[src/rtl/se_sram_srw_32_master_if.sv]
// Request/response and SRAM-port bundle for the SRAM initiator.
// Latency: none (wires only).
// Backpressure: req_ready/resp_ready carry flow control; the SRAM side has none.
//
// Ports (signals):
//   req_*   : valid/ready request channel (read_not_write, address, byte_enable, write_data)
//   resp_*  : valid/ready response channel (read data at FIFO head)
//   sram_*  : single-port SRAM control; sram_data_in is the SRAM's unregistered data_out
// Modports: master = the initiator's view, slave = the surrounding environment's view.
interface se_sram_srw_32_master_if #(
  parameter int ADDR_WIDTH = 14,
  parameter int DATA_WIDTH = 32
);
  localparam int BE_W = DATA_WIDTH / 8;

  logic                  req_valid;
  logic                  req_ready;
  logic                  req_read_not_write;
  logic [ADDR_WIDTH-1:0] req_address;
  logic [BE_W-1:0]       req_byte_enable;
  logic [DATA_WIDTH-1:0] req_write_data;

  logic                  resp_valid;
  logic                  resp_ready;
  logic [DATA_WIDTH-1:0] resp_data;

  logic                  sram_select;
  logic                  sram_read_not_write;
  logic [ADDR_WIDTH-1:0] sram_address;
  logic [BE_W-1:0]       sram_write_enable;
  logic [DATA_WIDTH-1:0] sram_write_data;
  logic [DATA_WIDTH-1:0] sram_data_in;

  modport master (
    input  req_valid, req_read_not_write, req_address, req_byte_enable, req_write_data,
    output req_ready,
    output resp_valid, resp_data,
    input  resp_ready,
    output sram_select, sram_read_not_write, sram_address, sram_write_enable, sram_write_data,
    input  sram_data_in
  );

  modport slave (
    output req_valid, req_read_not_write, req_address, req_byte_enable, req_write_data,
    input  req_ready,
    input  resp_valid, resp_data,
    output resp_ready,
    input  sram_select, sram_read_not_write, sram_address, sram_write_enable, sram_write_data,
    output sram_data_in
  );
endinterface

[src/rtl/se_sram_srw_32_master.sv]
// Initiator for a single-port SRAM with unregistered read data; response FIFO on the read path.
// Latency: read accepted at edge N, data captured at edge N+1, resp_valid high from N+1.
// Backpressure: req_ready drops when FIFO entries plus in-flight reads would exceed RESP_DEPTH.
//
// Ports:
//   sram_clock         : rising-edge clock
//   reset              : asynchronous, active-high
//   sram_clock__enable : global clock enable; low holds every register
//   bus (master)       : request channel, response channel and SRAM port
// Optional feature macro: SE_SRAM_MASTER_WRITE_RESP_EN -- when defined each accepted write
// returns one response with data 0 through the same pipeline as reads.

// Small generic FIFO: count-based full/empty, pointers wrap modulo DEPTH.
// Latency: write visible at head the edge after push.
// Backpressure: none internally; the caller guarantees no push when full.
module se_sram_srw_32_master_fifo #(
  parameter int WIDTH = 32,
  parameter int DEPTH = 2,
  parameter int CW    = $clog2(DEPTH + 1)
) (
  input  logic             clk_i,
  input  logic             rst_i,
  input  logic             en_i,
  input  logic             wr_vld_i,
  input  logic [WIDTH-1:0] wr_dat_i,
  input  logic             rd_rdy_i,
  output logic             rd_vld_o,
  output logic [WIDTH-1:0] rd_dat_o,
  output logic [CW-1:0]    count_o
);
  localparam int PW = (DEPTH > 1) ? $clog2(DEPTH) : 1;

  logic [WIDTH-1:0] mem_q [DEPTH];
  logic [PW-1:0]    wr_ptr_q, wr_ptr_d;
  logic [PW-1:0]    rd_ptr_q, rd_ptr_d;
  logic [CW-1:0]    count_q, count_d;
  logic             rd_fire;

  function automatic logic [PW-1:0] ptr_inc(input logic [PW-1:0] p);
    return (p == PW'(DEPTH - 1)) ? '0 : p + PW'(1);
  endfunction

  always_comb begin
    rd_fire  = rd_rdy_i && (count_q != '0);
    wr_ptr_d = wr_ptr_q;
    rd_ptr_d = rd_ptr_q;
    count_d  = count_q;
    if (wr_vld_i) wr_ptr_d = ptr_inc(wr_ptr_q);
    if (rd_fire)  rd_ptr_d = ptr_inc(rd_ptr_q);
    case ({wr_vld_i, rd_fire})
      2'b10:   count_d = count_q + CW'(1);
      2'b01:   count_d = count_q - CW'(1);
      default: count_d = count_q;
    endcase
  end

  always_ff @(posedge clk_i or posedge rst_i) begin
    if (rst_i) begin
      wr_ptr_q <= '0;
      rd_ptr_q <= '0;
      count_q  <= '0;
    end else if (en_i) begin
      wr_ptr_q <= wr_ptr_d;
      rd_ptr_q <= rd_ptr_d;
      count_q  <= count_d;
    end
  end

  // Storage is not reset: nothing reads an entry before it has been written.
  always_ff @(posedge clk_i) begin
    if (en_i && wr_vld_i) mem_q[wr_ptr_q] <= wr_dat_i;
  end

  assign rd_vld_o = (count_q != '0);
  assign rd_dat_o = mem_q[rd_ptr_q];
  assign count_o  = count_q;
endmodule

module se_sram_srw_32_master #(
  parameter int ADDR_WIDTH = 14,
  parameter int DATA_WIDTH = 32,
  parameter int RESP_DEPTH = 2
) (
  input  logic                   sram_clock,
  input  logic                   reset,
  input  logic                   sram_clock__enable,
  se_sram_srw_32_master_if.master bus
);
  localparam int CW = $clog2(RESP_DEPTH + 1);

  logic                  read_pending_q, read_pending_d;
  logic [CW-1:0]         count;
  logic [CW:0]           occ;
  logic                  pop;
  logic                  req_ready;
  logic                  accept;
  logic                  rsp_accept;
  logic [DATA_WIDTH-1:0] push_dat;
`ifdef SE_SRAM_MASTER_WRITE_RESP_EN
  // Remembers whether the in-flight response belongs to a write (data forced to 0).
  logic                  pending_wr_q, pending_wr_d;
`endif

  always_comb begin
    pop = bus.resp_valid && bus.resp_ready;
    // Credit: entries held plus the one being fetched, less the one leaving this cycle.
    occ = (CW+1)'(count) + (CW+1)'(read_pending_q) - (CW+1)'(pop);
    req_ready = sram_clock__enable && (occ < (CW+1)'(RESP_DEPTH));
    accept    = bus.req_valid && req_ready;
`ifdef SE_SRAM_MASTER_WRITE_RESP_EN
    rsp_accept   = accept;
    pending_wr_d = accept && !bus.req_read_not_write;
    push_dat     = pending_wr_q ? '0 : bus.sram_data_in;
`else
    rsp_accept   = accept && bus.req_read_not_write;
    push_dat     = bus.sram_data_in;
`endif
    read_pending_d = rsp_accept;
  end

  // While disabled the pending flag is held; the SRAM keeps data_out stable, so the
  // capture simply happens at the next enabled edge.
  always_ff @(posedge sram_clock or posedge reset) begin
    if (reset) begin
      read_pending_q <= 1'b0;
`ifdef SE_SRAM_MASTER_WRITE_RESP_EN
      pending_wr_q   <= 1'b0;
`endif
    end else if (sram_clock__enable) begin
      read_pending_q <= read_pending_d;
`ifdef SE_SRAM_MASTER_WRITE_RESP_EN
      pending_wr_q   <= pending_wr_d;
`endif
    end
  end

  se_sram_srw_32_master_fifo #(
    .WIDTH (DATA_WIDTH),
    .DEPTH (RESP_DEPTH),
    .CW    (CW)
  ) u_resp_fifo (
    .clk_i    (sram_clock),
    .rst_i    (reset),
    .en_i     (sram_clock__enable),
    .wr_vld_i (read_pending_q),
    .wr_dat_i (push_dat),
    .rd_rdy_i (bus.resp_ready),
    .rd_vld_o (bus.resp_valid),
    .rd_dat_o (bus.resp_data),
    .count_o  (count)
  );

  // SRAM port is a direct combinational view of the accepted request.
  assign bus.req_ready           = req_ready;
  assign bus.sram_select         = accept;
  assign bus.sram_read_not_write = bus.req_read_not_write;
  assign bus.sram_address        = bus.req_address;
  assign bus.sram_write_enable   = bus.req_read_not_write ? '0 : bus.req_byte_enable;
  assign bus.sram_write_data     = bus.req_write_data;
endmodule
[src/flat_wrapper.sv]
// flat-port wrapper written by rule: the top's interface ports become plain ports
module se_sram_srw_32_master_flat 
#(
  parameter int ADDR_WIDTH = 14,
  parameter int DATA_WIDTH = 32,
  parameter int RESP_DEPTH = 2
)
  (sram_clock, reset, sram_clock__enable, bus_req_valid, bus_req_read_not_write, bus_req_address, bus_req_byte_enable, bus_req_write_data, bus_req_ready, bus_resp_valid, bus_resp_data, bus_resp_ready, bus_sram_select, bus_sram_read_not_write, bus_sram_address, bus_sram_write_enable, bus_sram_write_data, bus_sram_data_in);
  se_sram_srw_32_master_if #(.ADDR_WIDTH(ADDR_WIDTH), .DATA_WIDTH(DATA_WIDTH)) bus_i ();
  input  logic sram_clock;
  input  logic reset;
  input  logic sram_clock__enable;
  input wire logic [$bits(bus_i.req_valid)-1:0] bus_req_valid;
  input wire logic [$bits(bus_i.req_read_not_write)-1:0] bus_req_read_not_write;
  input wire logic [$bits(bus_i.req_address)-1:0] bus_req_address;
  input wire logic [$bits(bus_i.req_byte_enable)-1:0] bus_req_byte_enable;
  input wire logic [$bits(bus_i.req_write_data)-1:0] bus_req_write_data;
  output wire logic [$bits(bus_i.req_ready)-1:0] bus_req_ready;
  output wire logic [$bits(bus_i.resp_valid)-1:0] bus_resp_valid;
  output wire logic [$bits(bus_i.resp_data)-1:0] bus_resp_data;
  input wire logic [$bits(bus_i.resp_ready)-1:0] bus_resp_ready;
  output wire logic [$bits(bus_i.sram_select)-1:0] bus_sram_select;
  output wire logic [$bits(bus_i.sram_read_not_write)-1:0] bus_sram_read_not_write;
  output wire logic [$bits(bus_i.sram_address)-1:0] bus_sram_address;
  output wire logic [$bits(bus_i.sram_write_enable)-1:0] bus_sram_write_enable;
  output wire logic [$bits(bus_i.sram_write_data)-1:0] bus_sram_write_data;
  input wire logic [$bits(bus_i.sram_data_in)-1:0] bus_sram_data_in;
  assign bus_i.req_valid = bus_req_valid;
  assign bus_i.req_read_not_write = bus_req_read_not_write;
  assign bus_i.req_address = bus_req_address;
  assign bus_i.req_byte_enable = bus_req_byte_enable;
  assign bus_i.req_write_data = bus_req_write_data;
  assign bus_req_ready = bus_i.req_ready;
  assign bus_resp_valid = bus_i.resp_valid;
  assign bus_resp_data = bus_i.resp_data;
  assign bus_i.resp_ready = bus_resp_ready;
  assign bus_sram_select = bus_i.sram_select;
  assign bus_sram_read_not_write = bus_i.sram_read_not_write;
  assign bus_sram_address = bus_i.sram_address;
  assign bus_sram_write_enable = bus_i.sram_write_enable;
  assign bus_sram_write_data = bus_i.sram_write_data;
  assign bus_i.sram_data_in = bus_sram_data_in;
  se_sram_srw_32_master #(.ADDR_WIDTH(ADDR_WIDTH), .DATA_WIDTH(DATA_WIDTH), .RESP_DEPTH(RESP_DEPTH)) u_core (.sram_clock(sram_clock), .reset(reset), .sram_clock__enable(sram_clock__enable), .bus(bus_i));
endmodule
[config.mk]
export PLATFORM = ihp-sg13g2
export DESIGN_NAME = se_sram_srw_32_master_flat
export DESIGN_NICKNAME = d
export VERILOG_FILES = /design/src/rtl/se_sram_srw_32_master_if.sv /design/src/rtl/se_sram_srw_32_master.sv /design/src/flat_wrapper.sv
export SDC_FILE = /design/constraint.sdc
export NUM_CORES = 1
export LEC_CHECK = 0
export BUFFER_PORTS_ARGS = -buffer_cell sg13g2_buf_4
export CORE_MARGIN = 20
export CORE_UTILIZATION = 36
export CTS_BUF_LIST = sg13g2_buf_8
export CTS_CLUSTER_DIAMETER = 30
export CTS_CLUSTER_SIZE = 8
export DETAILED_ROUTE_END_ITERATION = 7
export REMOVE_ABC_BUFFERS = 1
export SYNTH_ARGS = -nofsm -noshare
export SYNTH_HDL_FRONTEND = slang
export SYNTH_SLANG_ARGS = --single-unit
[constraint.sdc]
create_clock -name sram_clock -period 2.28 [get_ports sram_clock]
set_input_delay 0.228 -clock sram_clock [delete_from_list [all_inputs] [get_ports sram_clock]]
set_output_delay 0.228 -clock sram_clock [all_outputs]
set_load 0.03 [all_outputs]
[ihp-sg13g2_excerpts/config.mk]
# Some lines of ihp-sg13g2/config.mk
# The design's config.mk overrides what is set with ?=.
export DONT_USE_CELLS += \
sg13g2_lgcp_1 \
sg13g2_sighold \
sg13g2_slgcp_1 \
sg13g2_dfrbp_2
export MIN_ROUTING_LAYER    ?= Metal2
export MAX_ROUTING_LAYER    ?= Metal5
[ihp-sg13g2_excerpts/tech.lef]
# Some lines of ihp-sg13g2/lef/sg13g2_tech.lef
LAYER Metal2
  TYPE ROUTING ;
  DIRECTION VERTICAL ;
  PITCH 0.48 ;
  WIDTH 0.20 ;
END Metal2
LAYER Metal3
  TYPE ROUTING ;
  DIRECTION HORIZONTAL ;
  PITCH 0.42 ;
  WIDTH 0.20 ;
END Metal3
LAYER Metal4
  TYPE ROUTING ;
  DIRECTION VERTICAL ;
  PITCH 0.48 ;
  WIDTH 0.20 ;
END Metal4
LAYER Metal5
  TYPE ROUTING ;
  DIRECTION HORIZONTAL ;
  PITCH 0.42 ;
  WIDTH 0.20 ;
END Metal5
# Some lines of ihp-sg13g2/lef/sg13g2_stdcell.lef
SITE CoreSite
  CLASS CORE ;
  SIZE 0.48 BY 3.78 ;
END CoreSite
[ihp-sg13g2_excerpts/setRC.tcl]
# Some lines of ihp-sg13g2/setRC.tcl
# Resistance in kohm and capacitance in pF, per um of wire. Final timing uses extracted values instead.
set_layer_rc -layer Metal2 -resistance 2.53519E-03 -capacitance 1.69121E-04
set_layer_rc -layer Metal3 -resistance 1.54329E-03 -capacitance 1.82832E-04
set_layer_rc -layer Metal4 -resistance 6.31424E-04 -capacitance 1.66454E-04
set_layer_rc -layer Metal5 -resistance 6.84051E-04 -capacitance 8.57431E-05
set_wire_rc -signal -resistance 2.07259E-03 -capacitance 1.73072E-04
set_wire_rc -clock -resistance 2.48603E-03 -capacitance 1.44812E-04
[ihp-sg13g2_excerpts/cells.lib]
/* An excerpt, not the whole library; the values are those that the flow read. Cells: for some kinds
   of gate, the type with the most total area after synthesis of run 1. Some cells of the worst
   setup path after synthesis of run 1 are included. Delay tables are given for some arcs of that
   path, cut to the rows and columns near its slews and loads. Other cells, attributes and tables
   are omitted. */
/* ihp-sg13g2/lib/sg13g2_stdcell_typ_1p20V_25C.lib */
library (sg13g2_stdcell_typ_1p20V_25C) {
  delay_model : table_lookup;
  capacitive_load_unit (1,pf);
  leakage_power_unit : "1pW";
  time_unit : "1ns";
  voltage_unit : "1V";
  input_threshold_pct_fall : 50;
  input_threshold_pct_rise : 50;
  nom_temperature : 25;
  nom_voltage : 1.2;
  output_threshold_pct_fall : 50;
  output_threshold_pct_rise : 50;
  slew_lower_threshold_pct_fall : 20;
  slew_lower_threshold_pct_rise : 20;
  slew_upper_threshold_pct_fall : 80;
  slew_upper_threshold_pct_rise : 80;
  operating_conditions (sg13g2_stdcell_typ_1p20V_25C) {
    process : 1;
    temperature : 25;
    voltage : 1.2;
  }
  lu_table_template (TIMING_DELAY_7x7ds1) {
    variable_1 : input_net_transition;
    variable_2 : total_output_net_capacitance;
  }
  cell (sg13g2_buf_1) {
    area : 7.2576;
    cell_leakage_power : 110.317;
    pin (X) {
      direction : "output";
      function : "A";
    }
    pin (A) {
      direction : "input";
      capacitance : 0.00226339;
    }
  }
  cell (sg13g2_dfrbpq_1) {
    area : 48.9888;
    cell_leakage_power : 510.516;
    pin (Q) {
      direction : "output";
      function : "IQ";
    }
    pin (CLK) {
      direction : "input";
      capacitance : 0.00276968;
    }
    pin (D) {
      direction : "input";
      capacitance : 0.00141962;
    }
    pin (RESET_B) {
      direction : "input";
      capacitance : 0.00508666;
    }
    ff (IQ,IQN) {
      clear : "RESET_B'";
      clocked_on : "CLK";
      next_state : "D";
    }
  }
  cell (sg13g2_mux2_1) {
    area : 18.144;
    cell_leakage_power : 246.339;
    pin (X) {
      direction : "output";
      function : "(!S*A0)+(S*A1)";
    }
    pin (A0) {
      direction : "input";
      capacitance : 0.00278055;
    }
    pin (A1) {
      direction : "input";
      capacitance : 0.00288461;
    }
    pin (S) {
      direction : "input";
      capacitance : 0.00505031;
    }
  }
  cell (sg13g2_nand2b_1) {
    area : 9.072;
    pin (Y) {
      direction : "output";
      function : "!(!A_N*B)";
      timing () {
        related_pin : "A_N";
        timing_sense : positive_unate;
        timing_type : combinational;
        cell_rise (TIMING_DELAY_7x7ds1) {
          index_1 ("0.0186, 0.0966, 0.174");
          index_2 ("0.001, 0.0234");
          values ( \
            "0.0520899, 0.117563", \
            "0.0854411, 0.151485", \
            "0.106475, 0.173123" \
          );
        }
      }
    }
    pin (A_N) {
      direction : "input";
      capacitance : 0.00224218;
    }
    pin (B) {
      direction : "input";
      capacitance : 0.00302537;
    }
  }
  cell (sg13g2_nand3_1) {
    area : 9.072;
    pin (Y) {
      direction : "output";
      function : "!(A*B*C)";
      timing () {
        related_pin : "B";
        timing_sense : negative_unate;
        timing_type : combinational;
        cell_fall (TIMING_DELAY_7x7ds1) {
          index_1 ("0.0186, 0.0966, 0.174");
          index_2 ("0.001, 0.0234");
          values ( \
            "0.0533148, 0.188643", \
            "0.0793009, 0.223065", \
            "0.0964369, 0.254611" \
          );
        }
      }
    }
    pin (A) {
      direction : "input";
      capacitance : 0.00287977;
    }
    pin (B) {
      direction : "input";
      capacitance : 0.00300949;
    }
    pin (C) {
      direction : "input";
      capacitance : 0.00297917;
    }
  }
  cell (sg13g2_nor2_1) {
    area : 7.2576;
    pin (Y) {
      direction : "output";
      function : "!(A+B)";
      timing () {
        related_pin : "B";
        timing_sense : negative_unate;
        timing_type : combinational;
        cell_rise (TIMING_DELAY_7x7ds1) {
          index_1 ("0.0966, 0.174");
          index_2 ("0.0234, 0.039");
          values ( \
            "0.203188, 0.293381", \
            "0.236449, 0.327929" \
          );
        }
      }
    }
    pin (A) {
      direction : "input";
      capacitance : 0.00304068;
    }
    pin (B) {
      direction : "input";
      capacitance : 0.00291906;
    }
  }
  cell (sg13g2_nor2b_1) {
    area : 9.072;
    pin (Y) {
      direction : "output";
      function : "!(A+!B_N)";
      timing () {
        related_pin : "B_N";
        timing_sense : positive_unate;
        timing_type : combinational;
        cell_rise (TIMING_DELAY_7x7ds1) {
          index_1 ("0.0186, 0.0966");
          index_2 ("0.001, 0.0234");
          values ( \
            "0.0718906, 0.203199", \
            "0.105429, 0.236985" \
          );
        }
      }
    }
    pin (A) {
      direction : "input";
      capacitance : 0.00292348;
    }
    pin (B_N) {
      direction : "input";
      capacitance : 0.00226593;
    }
  }
}
## Use of the excerpt's cells after synthesis of run 1

Cells by type:

| cell | count | area (um^2) |
|---|---|---|
| dfrbpq_1 | 69 | 3380.2 |
| mux2_1 | 96 | 1741.8 |
| buf_1 | 48 | 348.4 |
| nor2b_1 | 6 | 54.4 |
| nand2b_1 | 2 | 18.1 |
| nand3_1 | 2 | 18.1 |
| nor2_1 | 1 | 7.3 |
| other types (16) | 37 | 410.0 |
| all cells | 261 | 5978.4 |

## Slew, load and delay along the worst setup path after synthesis of run 1

No wires, ideal clock.

| start of the path | value |
|---|---|
| path type | input-to-output |
| input arrival | 0.2280 ns |

Arcs:

| cell | timing arc | transitions | slew at the input (ns) | fanout | load (pF) | arc delay (ns) |
|---|---|---|---|---|---|---|
| nor2b_1 | B_N->Y | rise->rise | 0.0000 | 3 | 0.0085 | 0.1079 |
| nand2b_1 | A_N->Y | rise->rise | 0.0937 | 1 | 0.0031 | 0.0904 |
| nand3_1 | B->Y | rise->fall | 0.0393 | 3 | 0.0088 | 0.1082 |
| nor2_1 | B->Y | fall->rise | 0.0983 | 1 | 0.0300 | 0.2421 |

| at the end point | value |
|---|---|
| arrival time | 0.7766 ns |
| data required time | 2.0520 ns |
| setup slack | 1.2754 ns |

==> results of run 1 <==
==> routing by layer <==
layer	part of all wire (%)	up-vias	track usage (%)
Metal5	6.1	-	1.33
Metal1	-	1092	-
Metal4	0.38	30	0
Metal2	44	955	12.1
Metal3	50	34	11.2
==> registers in the layout, indices dropped and copies added, names as in the netlist <==
signal                       flops
u_core.u_resp_fifo.count_o       2
u_core.u_resp_fifo.mem_q        64
u_core.u_resp_fifo.rd_ptr_q      1
u_core.u_resp_fifo.wr_ptr_q      1
u_core.read_pending_q            1
==> worst paths after layout <==
| kind | to | depth (start not counted) | slack (ps) |
|---|---|---|---|
| worst min register to register | u_core.u_resp_fifo.wr_ptr_q$_DFFE_PP0P_ | 1 | 310 |
| worst max-delay path | bus_resp_data[13] | 4 | 750 |
| worst max register to register | u_core.u_resp_fifo.mem_q[1][3]$_DFFE_PP_ | 3 | 990 |
| worst min-delay path | u_core.read_pending_q$_DFFE_PP0P_ | 3 | 180 |
| min in group asynchronous | u_core.u_resp_fifo.count_o[0]$_DFFE_PP0P_ | 2 | 320 |
| max in group asynchronous | u_core.read_pending_q$_DFFE_PP0P_ | 2 | 1940 |
==> area by class of cell <==
class                           count  area [sq um]  share of cell area [%]
Tie cell                           64           464                    6.07
Timing Repair Buffer               95          1280                    16.7
Clock inverter                     11          59.9                   0.782
Sequential cell                    69          3380                    44.2
Inverter                            4          21.8                   0.284
Clock buffer                       17           401                    5.24
Multi-Input combinational cell    128          2050                    26.7
==> synth_stat cells <==
cell,instances,area [sq um]
sg13g2_dfrbpq_1,69,3380
sg13g2_nor3_1,1,9.07
sg13g2_buf_8,4,94.3
sg13g2_or2_1,2,18.1
sg13g2_and2_1,1,9.07
sg13g2_nor2_2,1,10.9
sg13g2_a21oi_1,5,45.4
sg13g2_inv_1,4,21.8
sg13g2_a22oi_1,1,10.8
sg13g2_nand2_2,1,10.9
sg13g2_o21ai_1,3,27.2
sg13g2_nor2_1,1,7.26
sg13g2_buf_1,48,348
sg13g2_buf_2,4,36.3
sg13g2_nand2b_1,2,18.1
sg13g2_buf_4,3,43.5
sg13g2_nand3_1,2,18.1
sg13g2_nor2b_1,6,54.4
sg13g2_xnor2_1,2,29.0
sg13g2_nand2_1,3,21.8
sg13g2_and4_1,1,14.5
sg13g2_tiehi,1,7.26
sg13g2_mux2_1,96,1740
==> cells by family (layout without fill, tap and decap cells) <==
logic type / Yosys count / after routing / synth area share (%)
flip-flops: 69 / 69 / 56.5
multiplexers: 96 / 96 / 29.1
AO/OA/AOI/OAI: 9 / 9 / 1.40
AND/OR/NAND/NOR: 21 / 21 / 3.22
XOR/XNOR: 2 / 2 / 0.486
buffers and inverters: 63 / 127 / 9.10
other: 1 / 64 / 0.121
==> critical path, stage by stage, from the launching register on <==
cell and delay [ps]:
sg13g2_dfrbpq_1 290, sg13g2_buf_1 200, sg13g2_buf_1 260, sg13g2_mux2_1 220, sg13g2_buf_4 100
==> power groups by stage <==
stage,Clock [mW],Combinational (mW),Sequential (mW)
after global routing,0.969,1.93,2.67
after global placement,0,1.81,2.63
after detailed placement,0,1.82,2.64
after floorplan,0,1.11,2.61
after CTS,0.921,1.84,2.63
final,0.901,1.79,2.62
==> results.env, run 1 <==
RUN_STATUS='finished, violations left'
VIOLATIONS_IN_THE_FINAL_REPORTS='max-fanout violations'
ROUTED_WIRE_LENGTH_PER_INSTANCE_MICRONS=32.5
DP.FINAL_HPWL_MICRONS=10000
METAL4_LENGTH_MICRONS=48
FP.DIEH_MICRONS=169
FIN_SETUP_TNS_PS=0
YS_SEQ_ELEMENTS=69
DIE_W_MICRONS=169
DRIVE_GT1_SHARE_PCT=26.0
SHORTEST_PERIOD_THE_WORST_PATH_ALLOWS_PS=1530
LAYOUT.CELLS.MOST_COMMON_LIST='96 x sg13g2_mux2_1, 81 x sg13g2_buf_4, 69 x sg13g2_dfrbpq_1'
CRITPATHLAUNCHTYPE='flip-flop'
POSTPLACECELLAREA_SQ_UM=7190
GRT_USAGE_PCT=6.20
FINALHOLDVIOLATIONS=0
DRT_ITER0_DRC=90
HOLD_SLACK_PS=181
P_LEAK_nW=575
SYNTH_CELLS=261
POWER.DENSITY_CELL_AREA_nW_PER_UM2=694
SYN_AREA_PER_CELL_SQ_UM=22.9
POWER.SHARE.CLOCK_PCT=17.0
CRIT_TYPE='reg -> out'
FINAL.SETUP_SKEW_PS=5.86
MIN_PATH_TYPE='in -> reg'
GRT_ANTENNA_BEFORE_REPAIR=0
MAX_FANOUT_VIOLATION_COUNT=1
SHARE_COMB_OF_TOTAL_POWER_PCT=33.7
SYNTH.LIB_CELLS_USED.DISTINCT=23
MAXIMUM_FREQUENCY_FROM_STATIC_TIMING_ANALYSIS_GHz=0.654
SWITCHING_SHARE_PCT=25.1
CTS.CLK_SLEW.WORST_PATHS_PS=30
SYNTH-SEQ-AREA-SHARE_PCT=56.5
HOLD_PATH.STARTPOINT='bus_req_valid'
EFFECTIVE_UTILIZATION_AT_FLOORPLAN_PCT=37.3
REPORT.POWER.TOTAL_mW=5.31
FINAL_CELL_AREA_SQ_UM=7650
DRT-METAL2-WL_MICRONS=5530
WL_METAL3_MICRONS=6260
FINALNETCOUNT=467
PWR-SHARE-SEQ_PCT=49.3
POSTLAYOUTSETUPSLACKWORST_PS=751
DIE-AREA_SQ_UM=28500
CTS.ROOT.BUFFER_CELL='sg13g2_buf_8'
POST-CTS-SETUP-BUFFERS=0
CTS_TREE='built'
CP_MAX_FO=8
PLACEDCELLCOUNT=360
NUM_ROWS=33
TAP-CELL-COUNT=0
GRT_PASS1_WL_MICRONS=18400
TIMING.CRITICAL_PATH.TO_TYPE='output port'
HOLD_BUFFERS=0
NETLIST_AREA_SQ_UM=5980
HTREE_NUM_LEVELS=4
DETAILEDPLACE.WORSTSLACK_PS=803
COUNT_OF_WARNINGS_EMITTED_BY_YOSYS=1
PIN_COUNT_OF_THE_BIGGEST_NET_ENTERING_GLOBAL_ROUTING=17
CLKLATENCYLATEPIN_PS=230
GRT_PASS1_VIAS=2526
IR_WORST_VDD_mV=8.06
FIN_CELLS=388
FINAL_MAX_SLEW_VIOL_COUNT=0
NUMCTSBUFFERS=17
REPORT.FINAL.SETUP_VIOL=0
CLKSINKCOUNT=69
AREAGROWTHSYNTHTOFINISH_PCT=28.0
REQUIRED_PS=2050
POST-ROUTE-PERIOD-UTIL_PCT=67.0
POWER.INTERNAL_mW=3.98
LAYOUT_COMMONEST_CELL='sg13g2_mux2_1'
POST_CTS_RESIZE_COUNT=0
CLOCK_TREE.BUFFER_DEPTH=2
STARTPOINT='u_core.u_resp_fifo.rd_ptr_q$_DFFE_PP0P_'
PLACE_CONGESTION=0.554
WL_MICRONS=12600
DRT.ANTENNA.VIOLATING_NETS=0
NFILLCELLS=936
POWER.SWITCHING_mW=1.33
PLACEABLECOREAREA_SQ_UM=16000
RR_STARTPOINT='u_core.read_pending_q$_DFFE_PP0P_'
TIMING_WORST_SLEW_PIN_VALUE_PS=458
WORST-ENDPOINT-ARRIVAL_PS=1300
PLACEMENT.IO_BUFFERS=81
FIN_UTIL_PCT=47.7
VIA_COUNT=2111
SLEW-LIMIT-HEADROOM_PCT=81.8
VIASPERCELL=5.44
ANTENNA_CELLS=0
DRT_PASS1_ITERATIONS=4
GLOBAL_ROUTE.OVERFLOW_TOTAL=0
BOUNDARYPINS=174
DRT_DRC_VIOLATIONS_LEFT=0
MAX-CAP-VIOLATIONS=0
RSZ0062_AT_GRT='false'
Power figures use the tool's default switching activity.
==> inputs of run 2 (changes only) <==
==> constraint.sdc (replaced) <==
create_clock -name sram_clock -period 1.5 [get_ports sram_clock]
set_input_delay 0.15 -clock sram_clock [delete_from_list [all_inputs] [get_ports sram_clock]]
set_output_delay 0.15 -clock sram_clock [all_outputs]
set_load 0.03 [all_outputs]
==> run 2 against run 1 <==
Compared with the run above: the flow still finishes with violations (max-fanout violations); global-route usage up 0.063 points; total power grew 53%; setup slack got worse by 540 ps; critical endpoint is now bus_resp_data[12]; final area rose by 0.81%; critical path depth stayed put; sequential power grew 52%; highest routed layer unchanged; sequential share of layout area decreased by 0.35 points; flip-flop and latch count unchanged; non-clock buffer count is 1 higher; clock power increased by 51%; final cell count grew 0.26%; count of clock-buffer cells in the layout did not move.
==> results.env, run 2 (synthesized netlist as in run 1, its figures left out) <==
GRT_USAGE_PCT=6.26
CRIT_TYPE='reg -> out'
FINAL-SEQ-AREA_SQ_UM=3380
MAXIMUM_FREQUENCY_FROM_STATIC_TIMING_ANALYSIS_GHz=0.776
LAYOUT_COMMONEST_CELL='sg13g2_mux2_1'
FINAL_CELL_AREA_SQ_UM=7710
RUN_STATUS='finished, violations left'
VIA_COUNT=2058
PWR-SHARE-SEQ_PCT=49.1
EFFECTIVE_UTILIZATION_AT_FLOORPLAN_PCT=37.3
DRT-METAL2-WL_MICRONS=5580
POWER.SHARE.CLOCK_PCT=16.8
WORST-ENDPOINT-ARRIVAL_PS=1140
POWER.SWITCHING_mW=2.03
MAX_FANOUT_VIOLATION_COUNT=1
POWER.DENSITY_CELL_AREA_nW_PER_UM2=1050
PIN_COUNT_OF_THE_BIGGEST_NET_ENTERING_GLOBAL_ROUTING=17
WL_MICRONS=12700
POSTPLACECELLAREA_SQ_UM=7250
PLACE_CONGESTION=0.553
WL_METAL3_MICRONS=6320
VIOLATIONS_IN_THE_FINAL_REPORTS='max-fanout violations'
CRITICAL_PATH.TOP_DELAY_FAMILY='buffers and inverters'
FINAL_MAX_SLEW_VIOL_COUNT=0
DP.FINAL_HPWL_MICRONS=10300
POST-CTS-SETUP-BUFFERS=0
NUM_ROWS=33
CRITPATHLAUNCHTYPE='flip-flop'
TIMING_WORST_SLEW_PIN_VALUE_PS=351
CLKSINKCOUNT=69
NFILLCELLS=904
DRT_ITER0_DRC=99
SHORTEST_PERIOD_THE_WORST_PATH_ALLOWS_PS=1290
CTS_TREE='built'
FIN_UTIL_PCT=48.1
TAP-CELL-COUNT=0
BOUNDARYPINS=174
FP.DIEH_MICRONS=169
CTS.CLK_SLEW.WORST_PATHS_PS=30
FINALHOLDVIOLATIONS=0
CP_MAX_FO=8
HTREE_NUM_LEVELS=4
REQUIRED_PS=1350
NUMCTSBUFFERS=17
ROUTED_WIRE_LENGTH_PER_INSTANCE_MICRONS=32.7
TIMING.CRITICAL_PATH.TO_TYPE='output port'
GRT_PASS1_WL_MICRONS=18400
GLOBAL_ROUTE.OVERFLOW_TOTAL=0
DIE-AREA_SQ_UM=28500
DRT_DRC_VIOLATIONS_LEFT=0
FINALNETCOUNT=468
DRT_PASS1_ITERATIONS=4
DRT.ANTENNA.VIOLATING_NETS=0
SHARE_COMB_OF_TOTAL_POWER_PCT=34.1
PLACEABLECOREAREA_SQ_UM=16000
CRITICAL-PATH-MAX-STAGE-DELAY_PS=300
FINAL.SETUP_SKEW_PS=3.10
IR_WORST_VDD_mV=20.7
METAL4_LENGTH_MICRONS=66
POST-ROUTE-PERIOD-UTIL_PCT=85.9
FIN_SETUP_TNS_PS=0
CTS.ROOT.BUFFER_CELL='sg13g2_buf_8'
LAYOUT.CELLS.MOST_COMMON_LIST='96 x sg13g2_mux2_1, 86 x sg13g2_buf_4, 69 x sg13g2_dfrbpq_1'
LARGEST_REGISTER_FF_COUNT=64
GRT_PASS1_VIAS=2433
HOLD_BUFFERS=0
REGISTERS.TOP_BY_FF_COUNT='u_core.u_resp_fifo.mem_q'
P_LEAK_nW=580
PATH_BUF_INV=3
CLOCK_TREE.BUFFER_DEPTH=2
GRT_ANTENNA_BEFORE_REPAIR=0
MAX-CAP-VIOLATIONS=0
CP_CELL_SEQUENCE='buf_4, buf_1, mux2_1, buf_4'
PATH_COMMON_CELL='sg13g2_buf_4'
RSZ0062_AT_GRT='false'
MULTI_INPUT_COMB_AREA_SQ_UM=2050
ANTENNA_CELLS=0
DRIVE_GT1_SHARE_PCT=27.8
POWER.INTERNAL_mW=6.09
REPORT.FINAL.SETUP_VIOL=0
SETUP.REG_TO_REG.WORST_SLACK_PS=390
POST_CTS_RESIZE_COUNT=0
MIN_PATH_TYPE='in -> reg'
CLKLATENCYLATEPIN_PS=220
SWITCHING_SHARE_PCT=25.0
SLEW-LIMIT-HEADROOM_PCT=86.0
DIE_W_MICRONS=169
AREAGROWTHSYNTHTOFINISH_PCT=29.0
PLACEMENT.IO_BUFFERS=81
VIASPERCELL=5.29
CPMAXSTAGEDELAYCELL='sg13g2_dfrbpq_1'
==> run 2: cell types whose count changed in the layout (fill, tap and decap cells not counted), sizes merged <==
cell | previous run | this run
buf | 112 | 113
==> run 2: worst paths after layout <==
kind / from / end / cells past startpoint
setup / recovery: u_core.u_resp_fifo.rd_ptr_q$_DFFE_PP0P_ / bus_resp_data[12] / 4
max in group asynchronous: reset / u_core.u_resp_fifo.rd_ptr_q$_DFFE_PP0P_ / 2
hold / removal: bus_req_valid / u_core.read_pending_q$_DFFE_PP0P_ / 3
setup reg to reg: u_core.read_pending_q$_DFFE_PP0P_ / u_core.u_resp_fifo.mem_q[1][8]$_DFFE_PP_ / 3
min in group asynchronous: reset / u_core.read_pending_q$_DFFE_PP0P_ / 2
hold reg to reg: u_core.u_resp_fifo.wr_ptr_q$_DFFE_PP0P_ / u_core.u_resp_fifo.wr_ptr_q$_DFFE_PP0P_ / 1
==> run 2: metrics by stage <==
stage	power (mW)	std cells	hold WS [ps]	setup WS [ps]
global placement	6.82	361	300	405
detailed placement	6.86	361	300	379
CTS	8.25	389	98.6	164
floorplan	5.66	265	262	-202
global route	8.53	389	90.1	97.8
finish	8.12	389	114	211
==> run 2: worst register-to-register path: stages, from the launching register on <==
cell and delay (ps):
sg13g2_dfrbpq_1 260, sg13g2_nand3_1 350, sg13g2_buf_1 220, sg13g2_mux2_1 160
==> run 2: per-layer routing <==
metal   global-route usage [%]  up-vias  part of all wire (%)
Metal5                    1.33        -                   6.0
Metal4                       0       30                  0.52
Metal2                    12.4      904                    44
Metal1                       -     1088                     -
Metal3                    11.2       36                    50
==> run 2: power groups by stage <==
stage	sequential, mW	combinational, mW	clock, mW
floorplan	3.97	1.69	0
global placement	4.01	2.81	0
detailed placement	4.03	2.83	0
CTS	4.01	2.85	1.40
global route	4.07	2.98	1.48
finish	3.99	2.77	1.36
==> run 2: cell type report <==
type                            count  share of cell area (%)
Clock inverter                     11                   0.776
Timing Repair Buffer               96                    17.4
Sequential cell                    69                    43.8
Tie cell                           64                    6.02
Inverter                            4                   0.282
Clock buffer                       17                    5.20
Multi-Input combinational cell    128                    26.5
==> inputs of run 3 (changes only) <==
--- a/config.mk
+++ b/config.mk
@@ -12,6 +12,7 @@
 export CTS_CLUSTER_DIAMETER = 30
 export CTS_CLUSTER_SIZE = 8
 export DETAILED_ROUTE_END_ITERATION = 7
+export PLACE_DENSITY = 0.68
 export REMOVE_ABC_BUFFERS = 1
 export SYNTH_ARGS = -nofsm -noshare
 export SYNTH_HDL_FRONTEND = slang
==> run 3 against run 2 <==
Compared with the run above: the flow still finishes with violations (max-fanout violations); count of clock-buffer cells in the layout did not move; total power fell by 0.19%; maximum frequency rose by 1.5%; via count rose by 3.1%; critical path depth fell by 1; combinational power barely moved; clock power barely moved; final cell count did not move; sequential share of layout area rose by 0.31 points; critical endpoint is now bus_resp_data[14]; first-iteration DRC count fell by 1.0%; worst hold slack got worse by 3.9 ps; core utilization fell by 0.34 points.
==> results.env, run 3 (synthesized netlist as in run 1, its figures left out) <==
FIN_CELLS=389
NUMCTSBUFFERS=17
MAX_FANOUT_VIOLATION_COUNT=1
CP_CELL_SEQUENCE='buf_1, mux2_1, buf_4'
RUN_STATUS='finished, violations left'
BOUNDARYPINS=174
POST_CTS_RESIZE_COUNT=0
MIN_PATH_TYPE='in -> reg'
POST-CTS-SETUP-BUFFERS=0
PATH_BUF_INV=2
FIN_UTIL_PCT=47.7
PWR-SHARE-SEQ_PCT=49.2
SHORTEST_PERIOD_THE_WORST_PATH_ALLOWS_PS=1270
GLOBAL_ROUTE.OVERFLOW_TOTAL=0
CRITICAL_PATH.TOP_DELAY_FAMILY='buffers and inverters'
CTS_TREE='built'
CTS.ROOT.BUFFER_CELL='sg13g2_buf_8'
AREAGROWTHSYNTHTOFINISH_PCT=28.1
P_LEAK_nW=583
DRT.ANTENNA.VIOLATING_NETS=0
DRT_PASS1_ITERATIONS=4
SWITCHING_SHARE_PCT=25.3
EFFECTIVE_UTILIZATION_AT_FLOORPLAN_PCT=37.3
LARGEST_REGISTER_FF_COUNT=64
CRITPATHLAUNCHTYPE='flip-flop'
POSTLAYOUTSETUPSLACKWORST_PS=230
ROUTED_WIRE_LENGTH_PER_INSTANCE_MICRONS=33.7
FINAL_MAX_SLEW_VIOL_COUNT=0
GRT_PASS1_WL_MICRONS=18800
CP_MAX_FO=8
IR_WORST_VDD_mV=17.7
DRIVE_GT1_SHARE_PCT=26.0
FP.DIEH_MICRONS=169
LAYOUT_COMMONEST_CELL='sg13g2_mux2_1'
POWER.SWITCHING_mW=2.05
POWER.INTERNAL_mW=6.05
CLKLATENCYLATEPIN_PS=220
MAXIMUM_FREQUENCY_FROM_STATIC_TIMING_ANALYSIS_GHz=0.788
PLACEDCELLCOUNT=361
VIASPERCELL=5.46
RR_STARTPOINT='u_core.read_pending_q$_DFFE_PP0P_'
TAP-CELL-COUNT=0
VIOLATIONS_IN_THE_FINAL_REPORTS='max-fanout violations'
PLACE_CONGESTION=0.548
METAL4_LENGTH_MICRONS=79
DIE-AREA_SQ_UM=28500
REGISTERS.TOP_BY_FF_COUNT='u_core.u_resp_fifo.mem_q'
MAX-CAP-VIOLATIONS=0
DRT_ITER0_DRC=98
LAYOUT.CELLS.MOST_COMMON_LIST='96 x sg13g2_mux2_1, 81 x sg13g2_buf_4, 69 x sg13g2_dfrbpq_1'
VIA_COUNT=2122
SHARE_COMB_OF_TOTAL_POWER_PCT=33.9
PLACEABLECOREAREA_SQ_UM=16000
WORST-ENDPOINT-ARRIVAL_PS=1120
GRT_PASS1_VIAS=2475
GRT_USAGE_PCT=6.27
CRIT_TYPE='reg -> out'
HTREE_NUM_LEVELS=4
PIN_COUNT_OF_THE_BIGGEST_NET_ENTERING_GLOBAL_ROUTING=17
WL_METAL3_MICRONS=6550
NUM_ROWS=33
DETAILEDPLACE.WORSTSLACK_PS=330
TIMING_WORST_SLEW_PIN_VALUE_PS=303
DRT-METAL2-WL_MICRONS=5710
POWER.SHARE.CLOCK_PCT=16.9
WL_MICRONS=13100
POWER.DENSITY_CELL_AREA_nW_PER_UM2=1060
POST-ROUTE-PERIOD-UTIL_PCT=84.6
HOLD_SLACK_PS=110
FINAL.SETUP_SKEW_PS=5.06
RSZ0062_AT_GRT='false'
REPORT.FINAL.SETUP_VIOL=0
STARTPOINT='u_core.u_resp_fifo.rd_ptr_q$_DFFE_PP0P_'
DP.FINAL_HPWL_MICRONS=10300
CTS.CLK_SLEW.WORST_PATHS_PS=30
TIMING.CRITICAL_PATH.TO_TYPE='output port'
SLEW-LIMIT-HEADROOM_PCT=87.9
CLKSINKCOUNT=69
CRITICAL-PATH-MAX-STAGE-DELAY_PS=290
GRT_ANTENNA_BEFORE_REPAIR=0
ANTENNA_CELLS=0
CPMAXSTAGEDELAYCELL='sg13g2_buf_1'
DIE_W_MICRONS=169
DRT_DRC_VIOLATIONS_LEFT=0
FINALHOLDVIOLATIONS=0
HOLD_PATH.STARTPOINT='bus_req_valid'
PLACEMENT.IO_BUFFERS=81
FIN_SETUP_TNS_PS=0
CLOCK_TREE.BUFFER_DEPTH=2
REQUIRED_PS=1350
HOLD_BUFFERS=0
FINALNETCOUNT=468
run 3: power by group through the flow:
stage               Clock (mW)  Combinational (mW)  Sequential (mW)
floorplan                    0                1.69             3.97
global placement             0                2.76             4.00
detailed placement           0                2.79             4.02
CTS                       1.41                2.82             4.00
global route              1.48                2.93             4.06
finish                    1.37                2.75             3.98
run 3: area by class of cell:
class	instances	area, sq um
Multi-Input combinational cell	128	2050
Clock buffer	17	401
Sequential cell	69	3380
Fill cell	894	8390
Clock inverter	11	59.9
Tie cell	64	464
Timing Repair Buffer	96	1290
Inverter	4	21.8
run 3: worst paths after layout:
path                            slack (ps)  cells after the start                                        end
worst min register to register         310                      1    u_core.u_resp_fifo.wr_ptr_q$_DFFE_PP0P_
max in group asynchronous             1240                      2  u_core.u_resp_fifo.count_o[1]$_DFFE_PP0P_
worst min-delay path                   110                      3          u_core.read_pending_q$_DFFE_PP0P_
worst max-delay path                   230                      3                          bus_resp_data[14]
min in group asynchronous              240                      2          u_core.read_pending_q$_DFFE_PP0P_
worst max register to register         340                      4  u_core.u_resp_fifo.mem_q[0][25]$_DFFE_PP_
run 3: worst reg2reg max path: stages (launching register included):
cell             delay (ps)
sg13g2_dfrbpq_1         260
sg13g2_nand2_2           90
sg13g2_nor2_2           180
sg13g2_buf_1            290
sg13g2_mux2_1           220
run 3: metrics by stage:
stage	cell area, sq um	power [mW]
2_1_floorplan	5910	5.66
3_3_place_gp	7200	6.76
3_5_place_dp	7200	6.82
4_1_cts	7660	8.23
5_1_grt	7660	8.47
6_report	7660	8.10
run 3: per-layer routing:
metal   GRT usage (%)  up-vias  share of wire, %
Metal3           11.7       36                50
Metal5           1.32        -               5.7
Metal2           11.8      970                44
Metal4              0       28              0.60
Metal1              -     1088                 -
